$ cat config.mk
export PLATFORM = asap7
export DESIGN_NAME = quad_encoder_gen_flat
export DESIGN_NICKNAME = d
export VERILOG_FILES = /design/src/rtl/quad_encoder_gen_if.sv /design/src/rtl/quad_encoder_gen.sv /design/src/flat_wrapper.sv
export SDC_FILE = /design/constraint.sdc
export NUM_CORES = 1
export LEC_CHECK = 0
export ABC_AREA = 1
export BUFFER_PORTS_ARGS = -buffer_cell BUFx2_ASAP7_75t_R
export CAP_MARGIN = 40
export CORE_UTILIZATION = 38
export CORNER = TC
export DETAILED_ROUTE_END_ITERATION = 6
export MAX_ROUTING_LAYER = M5
export PLACE_DENSITY = 0.65
export SYNTH_ARGS = -nofsm -noshare
export SYNTH_HDL_FRONTEND = slang
export SYNTH_SLANG_ARGS = --single-unit
$ cat constraint.sdc
# times in ps, capacitances in fF
create_clock -name clk -period 270 [get_ports clk]
set_input_delay 0 -clock clk [delete_from_list [all_inputs] [get_ports clk]]
set_output_delay 0 -clock clk [all_outputs]
set_load 1 [all_outputs]
$ cat src/rtl/quad_encoder_gen_if.sv
// rtl/quad_encoder_gen_if.sv - command and quadrature-output bundle for quad_encoder_gen
interface quad_encoder_gen_if #(
  parameter int PERIOD_W = 16,
  parameter int STEPS_W  = 16,
  parameter int POS_W    = 16
);
  logic                start;
  logic                dir;
  logic [STEPS_W-1:0]  steps;
  logic [PERIOD_W-1:0] half_period;
  logic                stop;
  logic                quadA;
  logic                quadB;
  logic                busy;
  logic                done;
  logic [POS_W-1:0]    position;

  modport master (
    output start, dir, steps, half_period, stop,
    input  quadA, quadB, busy, done, position
  );

  modport slave (
    input  start, dir, steps, half_period, stop,
    output quadA, quadB, busy, done, position
  );
endinterface

$ cat src/rtl/quad_encoder_gen.sv
// rtl/quad_encoder_gen.sv - quadrature A/B pulse-train generator with signed edge position
module quad_encoder_gen #(
  parameter int PERIOD_W = 16,
  parameter int STEPS_W  = 16,
  parameter int POS_W    = 16
) (
  input  logic               clk,
  input  logic               reset,
  quad_encoder_gen_if.slave  bus
);
  typedef enum logic {IDLE, RUN} state_t;

  state_t              state;
  logic [PERIOD_W-1:0] timer;
  logic [PERIOD_W-1:0] period_r;
  logic [PERIOD_W-1:0] hp_eff;
  logic [STEPS_W-1:0]  remaining;
  logic                dir_r;
  logic                a_r;
  logic                b_r;
  logic                busy_r;
  logic                done_r;
  logic [POS_W-1:0]    pos_r;

  always_comb begin
    hp_eff = bus.half_period;
    if (bus.half_period == '0)
      hp_eff = PERIOD_W'(1);
  end

  always_ff @(posedge clk) begin
    if (reset) begin
      state     <= IDLE;
      timer     <= '0;
      period_r  <= '0;
      remaining <= '0;
      dir_r     <= 1'b0;
      a_r       <= 1'b0;
      b_r       <= 1'b0;
      busy_r    <= 1'b0;
      done_r    <= 1'b0;
      pos_r     <= '0;
    end else begin
      done_r <= 1'b0;
      case (state)
        IDLE: begin
          if (bus.start) begin
            if (bus.steps != '0) begin
              dir_r     <= bus.dir;
              remaining <= bus.steps;
              period_r  <= hp_eff;
              timer     <= hp_eff;
              busy_r    <= 1'b1;
              state     <= RUN;
            end else begin
              done_r <= 1'b1;
            end
          end
        end
        RUN: begin
          // stop takes priority over an edge falling due in the same cycle
          if (bus.stop) begin
            busy_r <= 1'b0;
            state  <= IDLE;
          end else if (timer == PERIOD_W'(1)) begin
            // forward: A_new = ~B_old, B_new = A_old; reverse is the mirror step
            a_r       <= dir_r ? ~b_r : b_r;
            b_r       <= dir_r ? a_r : ~a_r;
            pos_r     <= dir_r ? pos_r + POS_W'(1) : pos_r - POS_W'(1);
            remaining <= remaining - STEPS_W'(1);
            timer     <= period_r;
            if (remaining == STEPS_W'(1)) begin
              busy_r <= 1'b0;
              done_r <= 1'b1;
              state  <= IDLE;
            end
          end else begin
            timer <= timer - PERIOD_W'(1);
          end
        end
        default: state <= IDLE;
      endcase
    end
  end

  assign bus.quadA    = a_r;
  assign bus.quadB    = b_r;
  assign bus.busy     = busy_r;
  assign bus.done     = done_r;
  assign bus.position = pos_r;
endmodule

$ cat src/flat_wrapper.sv
// flat-port wrapper written by rule: the top's interface ports become plain ports
module quad_encoder_gen_flat 
#(
  parameter int PERIOD_W = 16,
  parameter int STEPS_W  = 16,
  parameter int POS_W    = 16
)
  (clk, reset, bus_start, bus_dir, bus_steps, bus_half_period, bus_stop, bus_quadA, bus_quadB, bus_busy, bus_done, bus_position);
  quad_encoder_gen_if #(.PERIOD_W(PERIOD_W), .STEPS_W(STEPS_W), .POS_W(POS_W)) bus_i ();
  input  logic clk;
  input  logic reset;
  input wire logic [$bits(bus_i.start)-1:0] bus_start;
  input wire logic [$bits(bus_i.dir)-1:0] bus_dir;
  input wire logic [$bits(bus_i.steps)-1:0] bus_steps;
  input wire logic [$bits(bus_i.half_period)-1:0] bus_half_period;
  input wire logic [$bits(bus_i.stop)-1:0] bus_stop;
  output wire logic [$bits(bus_i.quadA)-1:0] bus_quadA;
  output wire logic [$bits(bus_i.quadB)-1:0] bus_quadB;
  output wire logic [$bits(bus_i.busy)-1:0] bus_busy;
  output wire logic [$bits(bus_i.done)-1:0] bus_done;
  output wire logic [$bits(bus_i.position)-1:0] bus_position;
  assign bus_i.start = bus_start;
  assign bus_i.dir = bus_dir;
  assign bus_i.steps = bus_steps;
  assign bus_i.half_period = bus_half_period;
  assign bus_i.stop = bus_stop;
  assign bus_quadA = bus_i.quadA;
  assign bus_quadB = bus_i.quadB;
  assign bus_busy = bus_i.busy;
  assign bus_done = bus_i.done;
  assign bus_position = bus_i.position;
  quad_encoder_gen #(.PERIOD_W(PERIOD_W), .STEPS_W(STEPS_W), .POS_W(POS_W)) u_core (.clk(clk), .reset(reset), .bus(bus_i));
endmodule
==> results of run 1 <==
[logic make-up after synthesis]
group	count (synthesis)	share of synthesized area
flops	70	0.2662
fa+ha+maj	1	0.002662
buf+inv	115	0.08441
xor+xnor	38	0.07966
simple gates	188	0.2342
compound gates	236	0.3329
[area by class of cell]
cell class	count	area (µm²)
tap	104	3.033
fill	1049	102.1
inverter	85	3.864
timing repair buffer	206	16.68
multi-input combinational	463	50.16
sequential	70	20.43
clock inverter	4	0.3645
clock buffer	12	1.997
[repair_timing]
item                                    in CTS  in global routing
setup buffers                                1                  3
gates resized for setup                      2                 14
pin swaps                                    0                  5
hold buffers                                84                  2
endpoints found under the hold margin       49                  2
cloned                                       0                  2
endpoints found under the setup margin       6                 34
[worst paths after layout]
path                                  end          startpoint  slack, ps
setup / recovery  u_core.bus.position[14]        u_core.dir_r         -1
hold / removal         u_core.period_r[0]  bus_half_period[0]          5
setup reg to reg  u_core.bus.position[14]        u_core.dir_r         -1
hold reg to reg        u_core.period_r[0]  u_core.period_r[0]         56
[metal layers]
layer / vias to the layer above / global-route usage / share of wire
M7: - / - / 0
M6: 0 / - / 0
M5: 0 / 0.01831 / 0.024
M4: 36 / 0.02196 / 0.061
M3: 222 / 0.1685 / 0.51
M2: 3283 / 0.1798 / 0.41
M1: 2497 / - / -
[registers in the layout, indices dropped and copies added (netlist names)]
signal               flops
u_core.timer            16
u_core.bus.done          1
u_core.bus.position     16
u_core.remaining        16
u_core.dir_r             1
u_core.state             1
u_core.period_r         16
u_core.bus.quadB         1
u_core.bus.busy          1
u_core.bus.quadA         1
[critical path, stage by stage (launching register included)]
cell	delay (ps)
DFFHQNx1	56
BUFx6f	31
XNOR2x2	48
NAND2x1	25
NOR2x1	23
AOI21x1	17
OAI21x1	16
OR2x2	26
AOI21x1	12
[report_power, final]
group	switching (mW)	leakage (nW)	internal, mW
clock	0.129	3.25	0.157
combinational	0.178	67.5	0.153
sequential	0.0154	15.8	0.332
[cells in the mapped netlist (all sizes together)]
cell	number	share of area
OAI21	45	0.068
OR2	9	0.010
FA	1	0.0027
AOI21	79	0.12
OA211	3	0.0046
AND4	5	0.0067
XOR2	21	0.044
INV	85	0.049
NOR2	66	0.079
AOI22	1	0.0019
AO21	71	0.081
OR4	4	0.0053
OA21	28	0.037
NOR3	4	0.0084
AND3	12	0.014
OR3	4	0.0046
OAI22	1	0.0019
NAND3	7	0.015
XNOR2	17	0.036
BUF	30	0.035
AO22	1	0.0017
DFFHQN	70	0.27
AOI211	7	0.016
AND2	20	0.023
NAND2	57	0.069
[per-stage QoR]
stage | cell area, µm² | total power [mW] | instances | setup TNS [ps]
6_report | 96.52 | 0.9640 | 944 | -1.632
4_1_cts | 95.32 | 0.9577 | 937 | 0
2_1_floorplan | 76.78 | 0.6043 | 648 | -40.75
3_3_place_gp | 86.71 | 0.6562 | 836 | -1.148
5_1_grt | 96.52 | 0.9933 | 944 | -133.7
3_5_place_dp | 86.71 | 0.6604 | 836 | -3.370
==> qor.yml, run 1 <==
netlist_instances: 648
diodes: 0
hp-class: "input port to flip-flop"
port_buffers: 56
core-area_um2: 198.6
whs_path_depth: 6
ir_drop_mv: 3.111
cts_tree: "done"
wl_um: 1699
syn_area_um2: 76.69
final_hold_viol_count: 0
drt_iter0_markers: 73
grtUsageTotal: 0.1046
htree_levels: 3
synth-seq-cells: 70
start_util: 0.3861
grt_max_degree: 50
final_cell_mix: "BUFx2, INVx1, AOI21x1"
required_ps: 323
dieWidth_um: 16.21
m4_wirelength_um: 104
avgSynthCellArea_um2: 0.1184
dr_total_vias: 6038
gp_congestion: 0.6448
violations: "setup timing"
worstSetupPathType: "flip-flop to flip-flop"
ant_nets: 0
hold_ws_ps: 4.936
hpwl_um: 1239
grt_pass1_vias: 6053
mostFrequentLayoutCell: "BUFx2"
area_delta_synth_final_pct: 25.86
ys_warn_count: 1
path_max_fanout: 16
cp_data_arrival_time_ps: 324
routedWlPerCell_um: 1.800
synth_nets: 686
drc: 0
dp_slack_ps: -2.061
end_kind: "flip-flop"
fin_crit_ps: 271.0
numCtsBuffers: 9
slew_viol_final: 0
root_buffer: "BUFx4"
clk_latency_ps: 66
skew_ps: 5.381
grt_overflow_total: 0
grt_setup_unrepaired: "true"
ys_seq_area_frac: 0.2662
final_nets: 873
status: "complete, but fails checks"
rows: 52
reg2reg_depth: 8
max_freq_mhz: 3690
grt_first_pass_wirelength_um: 2771
setup_viol: 2
clk_pin_slew_ps: 27
setup_slack_ps: -0.9966
dieArea_um2: 262.6
cts.sinks: 70
leakagePower_nw: 86.50
start_kind: "flip-flop"
p_per_area_mw_per_mm2: 9988
layout-drive-gt1-share: 0.4071
wl_m3_um: 859
io_pins: 57
cts_buffer_depth: 2
maxCapViolCount: 0
wl_m2_um: 696
ys_types: 32
die_y_um: 16.21
slew_headroom: 0.4885
period_share: 1.004
viasPerCell: 6.396
worst_pin_slew_ps: 163.7
finalCoreUtilization: 0.4859
dr.pass1.iters: 3
Note: power is estimated with default switching activity, not from simulation.
==> run 2: changes to the inputs <==
--- a/config.mk
+++ b/config.mk
@@ -10,6 +10,7 @@
 export CAP_MARGIN = 40
 export CORE_UTILIZATION = 38
 export CORNER = TC
+export CTS_BUF_LIST = BUFx16f_ASAP7_75t_R
 export DETAILED_ROUTE_END_ITERATION = 6
 export MAX_ROUTING_LAYER = M5
 export PLACE_DENSITY = 0.65
==> qor.yml, run 2 (synthesis results as in run 1) <==
status: "finished clean"
grt_pass1_vias: 5865  # -3.1%
cts_tree: "done"
wl_um: 1671  # -1.6%
wl_m3_um: 840  # -2.2%
reg2reg_depth: 9  # +1
path_cells: "INVx2 > AND4x1 > NAND2x1 > NOR2x2 > NAND2x2 > NAND2x2 > BUFx6f > NOR2x1 > AOI211x1"
dr_total_vias: 5872  # -2.7%
ir_drop_mv: 5.246  # +69%
slew_headroom: 0.4786  # -0.009867
dieArea_um2: 262.6  # unchanged
worstSetupPathType: "flip-flop to flip-flop"
max_stage_delay_ps: 61  # +5 ps
diodes: 0  # unchanged
root_buffer: "BUFx16f"
cts_buffer_depth: 2  # unchanged
drc: 0  # unchanged
gp_congestion: 0.6448  # unchanged
clk_pin_slew_ps: 11  # -15 ps
end_kind: "flip-flop"
grt_first_pass_wirelength_um: 2714  # -2.1%
holdCritStartpoint: "bus_stop"
port_buffers: 56  # unchanged
io_pins: 57  # unchanged
r2r-end: "u_core.remaining[2]"
grt_max_degree: 50  # unchanged
ant_nets: 0  # unchanged
max_freq_mhz: 3708  # +0.49%
leakagePower_nw: 88.02  # +1.8%
internal_power_mw: 0.7738  # +21%
dpl_cell_area_um2: 86.71  # unchanged
rows: 52  # unchanged
p_seq_frac: 0.315  # -0.045
slew_viol_final: 0  # unchanged
grt_setup_unrepaired: "true"
whs_path_depth: 4  # -2
crit_slowest_cell: "DFFHQNx1"
critPathLaunch: "u_core.timer[0]"
die_y_um: 16.21  # unchanged
period_share: 0.9988  # -0.004872
core-area_um2: 198.6  # unchanged
drt_iter0_markers: 87  # +19%
final_nets: 839  # -3.9%
hp-class: "input port to flip-flop"
final_cell_mix: "BUFx2, AOI21x1, INVx1"
required_ps: 296  # -26 ps
placed_cells: 836  # unchanged
final_hold_viol_count: 0  # unchanged
mostFrequentLayoutCell: "BUFx2"
wl_m2_um: 688  # -1.1%
reg2reg_slack_ps: 0.3  # about the same
area_delta_synth_final_pct: 25.40
start_util: 0.3861  # unchanged
reg2reg_from: "u_core.timer[0]"
p_sw_mw: 0.3479  # +7.9%
p_comb_frac: 0.291  # -0.052
hold_ws_ps: 2.241  # -2.695 ps
fin_crit_ps: 269.7  # -1.315 ps
dr.pass1.iters: 2  # -1
grt_overflow_total: 0  # unchanged
m4_wirelength_um: 98  # -5.8%
design_area_um2: 96.17  # -0.36%
clk_latency_ps: 48  # -18 ps
viasPerCell: 6.453  # +0.88%
grtUsageTotal: 0.1025  # -0.002056
clkPwrFrac: 0.394  # +0.097
numCtsBuffers: 9  # unchanged
cp_data_arrival_time_ps: 296  # -27 ps
sw_frac_of_total: 0.3101  # -0.02438
setup_viol: 0  # -2
crit_top_cell: "NAND2x2"
p_per_area_mw_per_mm2: 11660  # +17%
layout-drive-gt1-share: 0.3908  # -0.01632
worst_pin_slew_ps: 166.8  # +3.157 ps
start_kind: "flip-flop"
skew_ps: 4.176  # -1.205 ps
dieWidth_um: 16.21  # unchanged
holdPathEnd: "u_core.timer[7]"
maxCapViolCount: 0  # unchanged
maxUsedRoutingLayer: "M5"
routedWlPerCell_um: 1.836  # +2.0%
post_layout_nonfiller_instances: 910  # -3.6%
hpwl_um: 1239  # unchanged
htree_levels: 3  # unchanged
cts.sinks: 70  # unchanged
path_max_fanout: 6  # -10
[run 2: changes by cell type in the layout (fill, tap and decap cells not counted), moves of 3 or more]
cell,delta
NOR2x1,-3
NOR2x2,+3
BUFx4,-9
BUFx6f,+3
BUFx2,-38
BUFx16f,+11
[run 2: metrics by stage]
step	power (mW)	worst slack, ps	utilization	setup TNS [ps]
2_1_floorplan	0.6043	-16.84	-	-40.75
6_report	1.122	0.3188	0.4841	0
5_1_grt	1.152	-9.970	0.4841	-74.33
3_3_place_gp	0.6562	-1.148	0.4365	-1.148
4_1_cts	1.111	-0.1414	0.4738	-0.1414
3_5_place_dp	0.6604	-2.061	0.4365	-3.370
[run 2: layer usage]
metal  up-vias  global-route usage
M3         202              0.1625
M2        3203              0.1794
M5           0             0.02280
M4          38             0.01688
M6           0                   -
M1        2429                   -
M7           -                   -
[run 2: critical path: cells and delay by family, from the launching register on]
kind            cells  cell delay (ps)
flops               1               61
compound gates      1               16
buf+inv             2               46
simple gates        6              124
[run 2: timing repair]
action / in CTS / in global routing
resized for setup: 1 / 25
endpoints found under the setup margin: 5 / 34
pin swaps: 0 / 5
setup buffers: 0 / 9
cloned: 0 / 2
hold buffers: 47 / 0
hold endpoints to repair: 42 / 0
[run 2: power by group through the flow]
| stage | clock (mW) | sequential [mW] | combinational, mW |
|---|---|---|---|
| floorplan | 0 | 0.361 | 0.243 |
| global placement | 0 | 0.360 | 0.296 |
| detailed placement | 0 | 0.360 | 0.300 |
| CTS | 0.445 | 0.353 | 0.313 |
| global route | 0.457 | 0.354 | 0.341 |
| finish | 0.442 | 0.353 | 0.327 |
[run 2: cell type report]
type / count / area, µm²
clock buffers: 11 / 3.528
clock inverters: 5 / 0.4228
fillers: 1047 / 102.5
inverters: 85 / 3.893
multi-input cells: 463 / 50.46
flip-flops and latches: 70 / 20.43
well taps: 104 / 3.033
repair buffers: 172 / 14.41
[run 2: worst max path at each step]
stage,endpoint,slack (ps)
after CTS,u_core.remaining[1],-0.1
after floorplan,u_core.bus.position[8],-17
after global routing,u_core.remaining[2],-10
final,u_core.remaining[2],0.3
after detailed placement,u_core.bus.position[8],-2
after global placement,u_core.bus.position[8],-1
==> run 3: changes to the inputs <==
--- a/config.mk
+++ b/config.mk
@@ -14,6 +14,7 @@
 export DETAILED_ROUTE_END_ITERATION = 6
 export MAX_ROUTING_LAYER = M5
 export PLACE_DENSITY = 0.65
+export SETUP_SLACK_MARGIN = 50.0
 export SYNTH_ARGS = -nofsm -noshare
 export SYNTH_HDL_FRONTEND = slang
 export SYNTH_SLANG_ARGS = --single-unit
==> qor.yml, run 3 (synthesis results as in run 1) <==
numCtsBuffers: 9  # unchanged
maxUsedRoutingLayer: "M5"
dieWidth_um: 16.21  # unchanged
whs_path_depth: 4  # unchanged
grtUsageTotal: 0.1070  # +0.004536
maxCapViolCount: 0  # unchanged
grt_max_degree: 50  # unchanged
cts_tree: "done"
diodes: 0  # unchanged
clk_pin_slew_ps: 11  # about the same
status: "finished clean"
required_ps: 298  # about the same
setup_viol: 0  # unchanged
hp-class: "input port to flip-flop"
area_delta_synth_final_pct: 33.82
hold_ws_ps: 2.157  # -0.08350 ps
end_kind: "flip-flop"
grt_setup_unrepaired: "true"
fillers: 947  # -9.6%
htree_levels: 3  # unchanged
dr.pass1.iters: 3  # +1
slew_headroom: 0.4509  # -0.02770
io_pins: 57  # unchanged
wl_um: 1740  # +4.1%
port_buffers: 56  # unchanged
dr_total_vias: 6192  # +5.4%
skew_ps: 5.564  # +1.388 ps
die_y_um: 16.21  # unchanged
finalCoreUtilization: 0.5167  # +0.03252
final_cell_mix: "BUFx2, BUFx3, AOI21x1"
viasPerCell: 6.484  # +0.48%
wl_m2_um: 675  # -1.9%
critPathLaunch: "u_core.timer[0]"
fin_crit_ps: 267.1  # -2.560 ps
grt_pass1_vias: 6090  # +3.8%
crit_cells: 9  # unchanged
p_per_area_mw_per_mm2: 10850  # -6.9%
routedWlPerCell_um: 1.822  # -0.78%
cts_buffer_depth: 2  # unchanged
hpwl_um: 1231  # -0.69%
ir_drop_mv: 5.145  # -1.9%
worstSetupPathType: "flip-flop to flip-flop"
dieArea_um2: 262.6  # unchanged
m4_wirelength_um: 125  # +28%
final_nets: 884  # +5.4%
multi_input_area_um2: 52.04  # +3.1%
path_max_fanout: 8  # +2
wl_m3_um: 898  # +6.9%
period_share: 0.9893  # -0.009480
grt_first_pass_wirelength_um: 2822  # +4.0%
max_freq_mhz: 3744  # +0.96%
holdCritStartpoint: "bus_steps[4]"
root_buffer: "BUFx16f"
cp_data_arrival_time_ps: 295  # about the same
final_hold_viol_count: 0  # unchanged
start_util: 0.3861  # unchanged
grt_overflow_total: 0  # unchanged
cp_top_family: "simple AND/OR/NAND/NOR gates"
reg2reg_depth: 9  # unchanged
path_cells: "INVx1 > AND4x1 > NAND2x1 > NOR2x2 > NAND2x2 > NAND2x2 > BUFx12f > NOR2x1 > AOI211x1"
gp_congestion: 0.6299  # -2.3%
rows: 52  # unchanged
crit_top_cell: "NAND2x2"
seq_area_um2: 20.43  # unchanged
slew_viol_final: 0  # unchanged
crit_slowest_cell: "DFFHQNx1"
critPathBufInv: 2  # unchanged
drt_iter0_markers: 103  # +18%
drc: 0  # unchanged
clk_latency_ps: 49  # about the same
reg2reg_from: "u_core.timer[0]"
worst_pin_slew_ps: 175.7  # +8.865 ps
start_kind: "flip-flop"
core-area_um2: 198.6  # unchanged
layout-drive-gt1-share: 0.4524  # +0.06159
ant_nets: 0  # unchanged
cts.sinks: 70  # unchanged
leakagePower_nw: 98.74  # +12%
max_stage_delay_ps: 57  # -4 ps
mostFrequentLayoutCell: "BUFx2"
finalPower_mw: 1.114  # -0.68%
[run 3: area by class of cell]
cell class,instances,share of cell area
inverter,85,0.04020
tap,104,0.02955
timing repair buffer,217,0.1919
sequential,70,0.1990
clock buffer,9,0.02813
multi-input combinational,463,0.5070
clock inverter,7,0.004120
[run 3: timing repair]
action,4_1_cts,5_1_grt
setup buffers,36,10
hold buffers,47,0
cloned,3,2
gates resized for setup,70,12
endpoints found under the setup margin,66,54
hold endpoints to repair,43,0
pin swaps,48,31
[run 3: final timing paths]
check                             end  slack (ps)
setup / recovery  u_core.remaining[6]           3
hold / removal    u_core.remaining[4]           2
setup reg to reg  u_core.remaining[6]           3
hold reg to reg    u_core.period_r[0]          56
[run 3: worst register-to-register path: cells and delay by family (launching register included)]
kind / cells / stage delay, ps
simple gates: 6 / 129
flops: 1 / 57
buf+inv: 2 / 47
compound gates: 1 / 15
[run 3: report_power, final]
part	total [mW]	switching (mW)	internal, mW
clock network	0.379	0.143	0.235
registers	0.352	0.0147	0.337
logic	0.383	0.198	0.186
total	1.11	0.356	0.758
[run 3: through the flow]
stage                     area, µm²  TNS [ps]  std cells  setup WS, ps
after floorplan               78.06    -34.67        648        -14.95
after global placement        87.68         0        841         3.093
after detailed placement      87.68         0        841        0.6831
after CTS                     101.0         0        943         6.999
after global routing          102.6    -50.12        955        -5.758
final                         102.6         0        955         2.878
[run 3: per-layer routing]
layer / vias to the layer above / global-route usage
M7: - / -
M6: 0 / -
M5: 0 / 0.02001
M4: 39 / 0.02137
M3: 241 / 0.1763
M2: 3394 / 0.1796
M1: 2518 / -
